## src/rtl/alu_writeback_pkg.sv

```systemverilog
// alu_writeback shared types: writeback FSM states and
// register-pair index bits used when splitting 16-bit results.
package alu_writeback_pkg;

  typedef enum logic [1:0] {
    WB_IDLE = 2'd0,
    WB_LO   = 2'd1,
    WB_HI   = 2'd2
  } wb_state_e;

  // Register pairs live at an even/odd index couple
  localparam logic PAIR_LO_BIT = 1'b0;
  localparam logic PAIR_HI_BIT = 1'b1;

endpackage

```

## src/rtl/alu_writeback.sv

```systemverilog
// ALU writeback stage: commits 8-bit or 16-bit pair results to the
// register file and flags to flags_q. Optional macro ALU_WB_FWD_EN.
module alu_writeback
  import alu_writeback_pkg::*;
#(
  parameter int DATA_WIDTH    = 8,
  parameter int FLAGS_WIDTH   = 4,
  parameter int REG_IDX_WIDTH = 4
) (
  input  logic                     clk,
  input  logic                     rst,
  input  logic                     in_valid,
  output logic                     in_ready,
  input  logic [DATA_WIDTH-1:0]    in_hi,
  input  logic [DATA_WIDTH-1:0]    in_lo,
  input  logic [FLAGS_WIDTH-1:0]   in_flags,
  input  logic [REG_IDX_WIDTH-1:0] in_dest,
  input  logic                     in_is_pair,
  input  logic                     in_wr_reg,
  input  logic                     in_wr_flags,
  output logic                     rf_we,
  output logic [REG_IDX_WIDTH-1:0] rf_waddr,
  output logic [DATA_WIDTH-1:0]    rf_wdata,
  output logic [FLAGS_WIDTH-1:0]   flags_q,
`ifdef ALU_WB_FWD_EN
  output logic                     fwd_valid,
  output logic [REG_IDX_WIDTH-1:0] fwd_idx,
  output logic [DATA_WIDTH-1:0]    fwd_data,
`endif
  output logic                     busy
);

  wb_state_e                r_state;
  logic [DATA_WIDTH-1:0]    r_hi;
  logic [REG_IDX_WIDTH-1:0] r_dest;
  logic                     r_pair;

  logic                     w_accept;
  logic [REG_IDX_WIDTH-1:0] w_lo_idx;
  logic [REG_IDX_WIDTH-1:0] w_hi_idx;

  // Only a pending pair hi write blocks a new result
  assign in_ready = !rst &&
    (r_state == WB_IDLE ||
     (r_state == WB_LO && !r_pair));

  assign w_accept = in_valid && in_ready;
  assign busy     = (r_state != WB_IDLE);

  assign w_lo_idx = in_is_pair
    ? {in_dest[REG_IDX_WIDTH-1:1], PAIR_LO_BIT}
    : in_dest;
  assign w_hi_idx =
    {r_dest[REG_IDX_WIDTH-1:1], PAIR_HI_BIT};

`ifdef ALU_WB_FWD_EN
  assign fwd_valid = rf_we;
  assign fwd_idx   = rf_waddr;
  assign fwd_data  = rf_wdata;
`endif

  // FSM, holding registers, registered write port and flags
  always_ff @(posedge clk) begin
    if (rst) begin
      r_state  <= WB_IDLE;
      r_hi     <= '0;
      r_dest   <= '0;
      r_pair   <= 1'b0;
      rf_we    <= 1'b0;
      rf_waddr <= '0;
      rf_wdata <= '0;
      flags_q  <= '0;
    end else begin
      rf_we <= 1'b0;
      if (w_accept) begin
        r_hi   <= in_hi;
        r_dest <= w_lo_idx;
        r_pair <= in_is_pair;
        if (in_wr_flags)
          flags_q <= in_flags;
        if (in_wr_reg) begin
          r_state  <= WB_LO;
          rf_we    <= 1'b1;
          rf_waddr <= w_lo_idx;
          rf_wdata <= in_lo;
        end else begin
          r_state <= WB_IDLE;
        end
      end else begin
        case (r_state)
          WB_LO: begin
            if (r_pair) begin
              r_state  <= WB_HI;
              rf_we    <= 1'b1;
              rf_waddr <= w_hi_idx;
              rf_wdata <= r_hi;
            end else begin
              r_state <= WB_IDLE;
            end
          end
          WB_HI:   r_state <= WB_IDLE;
          default: r_state <= WB_IDLE;
        endcase
      end
    end
  end

endmodule

```

## config.mk

```make
export PLATFORM = asap7
export DESIGN_NAME = alu_writeback
export DESIGN_NICKNAME = d
export VERILOG_FILES = /design/src/rtl/alu_writeback_pkg.sv /design/src/rtl/alu_writeback.sv
export SDC_FILE = /design/constraint.sdc
export NUM_CORES = 1
export LEC_CHECK = 0
export ABC_CLOCK_PERIOD_IN_PS = 170
export BUFFER_PORTS_ARGS = -buffer_cell BUFx2_ASAP7_75t_R
export CORE_ASPECT_RATIO = 1.1
export CORE_MARGIN = 1
export CORE_UTILIZATION = 45
export CORNER = BC
export DETAILED_ROUTE_END_ITERATION = 10
export GPL_TIMING_DRIVEN = 1
export PLACE_DENSITY = 0.69
export SYNTH_ARGS = -nofsm -noshare
export SYNTH_HDL_FRONTEND = slang
export SYNTH_SLANG_ARGS = --single-unit
```

## constraint.sdc

```tcl
# times in ps, capacitances in fF
create_clock -name clk -period 170 [get_ports clk]
set_input_delay 17 -clock clk [delete_from_list [all_inputs] [get_ports clk]]
set_output_delay 17 -clock clk [all_outputs]
set_load 10 [all_outputs]
```

==> results.md <==
* TritonRoute pass-1 iters at 3
* Worst setup SP type: flip-flop
* Worst setup margin at between 3 and 4 ps
* Total Neg Setup Slack at 0 ps
* Slew headroom at 0.8386
* Combinational cell fraction of total power at 0.230
* Switching power share of the total at 0.2944
* Starting density of the core at 0.4749
* Top area cells in the synthesized netlist: DFFHQNx1 (44%), OA211x2 (12%), NAND2x1 (11%), AOI221x1 (8.0%), INVx1 (4.7%)
* WL M3 at roughly 190 um
* Routed WL at approximately 410 um
* Vias per inst at roughly 5.8
* Crit. End Element: flip-flop
* Die height at about 9.1 um
* # port buffers at 48
* RSZ-0062 raised after global routing: no
* Share of cells above drive strength 1 at 0.5580
* Mapped Cells at 145
* Layout area overhead at 34.76%
* Static Leak at 16.41 nW
* Post-Syn Nets at roughly 180
* Placer Congestion at 0.5414
* Core area at between 40 and 50 sq um
* CTS tree: done
* Slew @ Worst Pin at roughly 52 ps
* ANT cells at 0
* Htree depth at 2
* Post-layout util at 0.6400
* Nets at roughly 250
* Syn avg cell area at 0.1409 sq um
* Fin Clk Skew at 2.637 ps
* Vias in the first global route at about 1,600
* Period utilization at 0.9823
* P_sw at 180.9 uW
* CP startpoint: r_state[0]$_SDFF_PP0_
* Die Outline Area at between 70 and 80 sq um
* Ys Warns at 1
* Clock share of power at 0.271
* Worst slack, placed at 0.5340 ps
* Total gr overflow at 0
* CTS Sinks at 31
* Status: completed
* FFs w/ async S/R, synth at 0
* Yosys top cell by area: DFFHQNx1
* Hold Path Class: in -> reg
* Fmax at about 6000 MHz
* Worst Setup EP: r_hi[4]$_SDFFE_PP0P_
* Routed vias at roughly 1,600
* DRT iter0 DRCs at 52
* Worst VDD drop at 3.621 mV
* Post-synth cell types at 22
* Final hold violations at 0
* Most frequent cell after synthesis: DFFHQNx1
* Clock root buffer: BUFx2
* Wl on M2 at about 150 um
* Longest Clk Path Bufs at 2
* GRT Overall Usage at 0.07152
* Global-route wire length before repair at roughly 670 um
* DR WL M4 at approximately 43 um
* Reg2Reg Setup Slack at between 3 and 4 ps
* DR WL/cell at about 1.5 um
* ANT nets after route at 0
* Post-DP HPWL at around 310 um
* Ys flop type: DFFHQNx1
* Reg clk slew, reported paths at ~21 ps
* Number of synthesized register bits at 31
* Synth top area share at 0.4425
* CTS buffer count at 5
* Placement Rows at 25
* Setup CP Type: reg -> reg
* Final Slew Violations at 0
* R2R depth at 5
* Worst Path Required at between 150 and 200 ps
* DR DRC count at 0
* Post-synthesis sequential area ratio at 0.4425
* Arrival time of the worst setup path at about 200 ps
* RR Endpoint: r_hi[4]$_SDFFE_PP0P_
* Min Clock Period, post-route at roughly 170 ps
* Largest net degree at the start of global routing at 19
* Synthesized cell area at 20.43 sq um
* Crit Reg-Reg Startpoint: r_state[0]$_SDFF_PP0_
* Sequential share of power at 0.499
* Pwr dens at ~22,000 mW/mm^2
* Max-Cap Viols at 0
* Internal Power at between 400 and 500 uW
* Clock Latency Late Sink at between 30 and 40 ps
* Endpoints failing setup at 0
* Die width at around 8.4 um
* Top post-synthesis cells by count: DFFHQNx1 (31), NAND2x1 (25), INVx1 (22)
* Io pins at 49
* CP max FO at 18
worst max-delay path, stage by stage (launching register included):
cell and delay (ps):
DFFHQNx1 46, NOR2x1 18, OR4x2 39, BUFx6f 22
NAND2x1 11, OA211x2 21
logic make-up (layout without fill, tap and decap cells):
kind of cell / after synthesis / after routing / synth area share
AOI/OAI and AO/OA: 34 / 34 / 0.2313
buffers and inverters: 33 / 112 / 0.1128
DFF: 31 / 31 / 0.4425
and+or+nand+nor: 47 / 47 / 0.2134
per-stage QoR:
step | instances | power [mW] | area (sq um) | hold slack, ps
floorplan | 145 | 0.4144 | 20.43 | 19.95
global placement | 243 | 0.4443 | 25.12 | 33.88
detailed placement | 243 | 0.4460 | 25.12 | 33.72
CTS | 273 | 0.6164 | 27.40 | 3.994
global route | 274 | 0.6298 | 27.53 | 2.688
finish | 274 | 0.6146 | 27.53 | 4.602
what timing repair did:
| item | 4_1_cts | 5_1_grt |
|---|---|---|
| resized for setup | 0 | 2 |
| setup buffers | 0 | 1 |
| hold buffers | 22 | 0 |
| endpoints found under the hold margin | 22 | 0 |
| endpoints found under the setup margin | 0 | 6 |
cells in the final DEF, fill, tap and decap left out, types with 3 or more instances in the layout:
cell,instances
AND3x2,3
DFFHQNx1,31
BUFx4f,3
AND3x1,3
BUFx2,75
NAND2x1,25
NOR2x1,4
AOI221x1,8
BUFx3,10
OR2x2,4
INVx1,22
OA211x2,21
worst min-delay path by stage:
| stage | slack [ps] | cells past startpoint | to | from |
|---|---|---|---|---|
| floorplan | 20 | 1 | r_state[0]$_SDFF_PP0_ | in_wr_reg |
| global placement | 34 | 2 | r_state[0]$_SDFF_PP0_ | in_wr_reg |
| detailed placement | 34 | 2 | r_state[0]$_SDFF_PP0_ | in_wr_reg |
| CTS | 4 | 3 | r_state[0]$_SDFF_PP0_ | in_wr_reg |
| global route | 3 | 3 | r_state[0]$_SDFF_PP0_ | in_wr_reg |
| finish | 5 | 3 | r_state[0]$_SDFF_PP0_ | in_wr_reg |
sequential cells by signal (all words and copies together), names as in the netlist:
register  flops
rf_waddr      4
r_pair        1
rf_wdata      8
flags_q       4
r_hi          8
r_state       2
r_dest        3
rf_we         1
final cells by class:
class,instances,area [sq um]
well taps,50,1.458
flip-flops and latches,31,9.040
repair buffers,82,6.313
clock buffers,8,0.6707
inverters,22,0.9623
fillers,230,15.48
multi-input cells,81,9.083
per-layer routing:
metal  share of wire  up-vias  GRT usage
M6                 0        0          0
M7                 0        -          0
M4              0.10       29    0.03904
M2              0.36      821     0.1381
M3              0.46       81     0.1386
M5             0.068        0    0.03571
M1                 -      650          -
power by group through the flow:
stage | registers (mW) | logic, mW | clock network (mW)
2_1_floorplan | 0.316 | 0.0988 | 0
3_3_place_gp | 0.317 | 0.128 | 0
3_5_place_dp | 0.317 | 0.129 | 0
4_1_cts | 0.306 | 0.141 | 0.169
5_1_grt | 0.307 | 0.147 | 0.176
6_report | 0.306 | 0.141 | 0.167
Power figures use the tool's default switching activity.
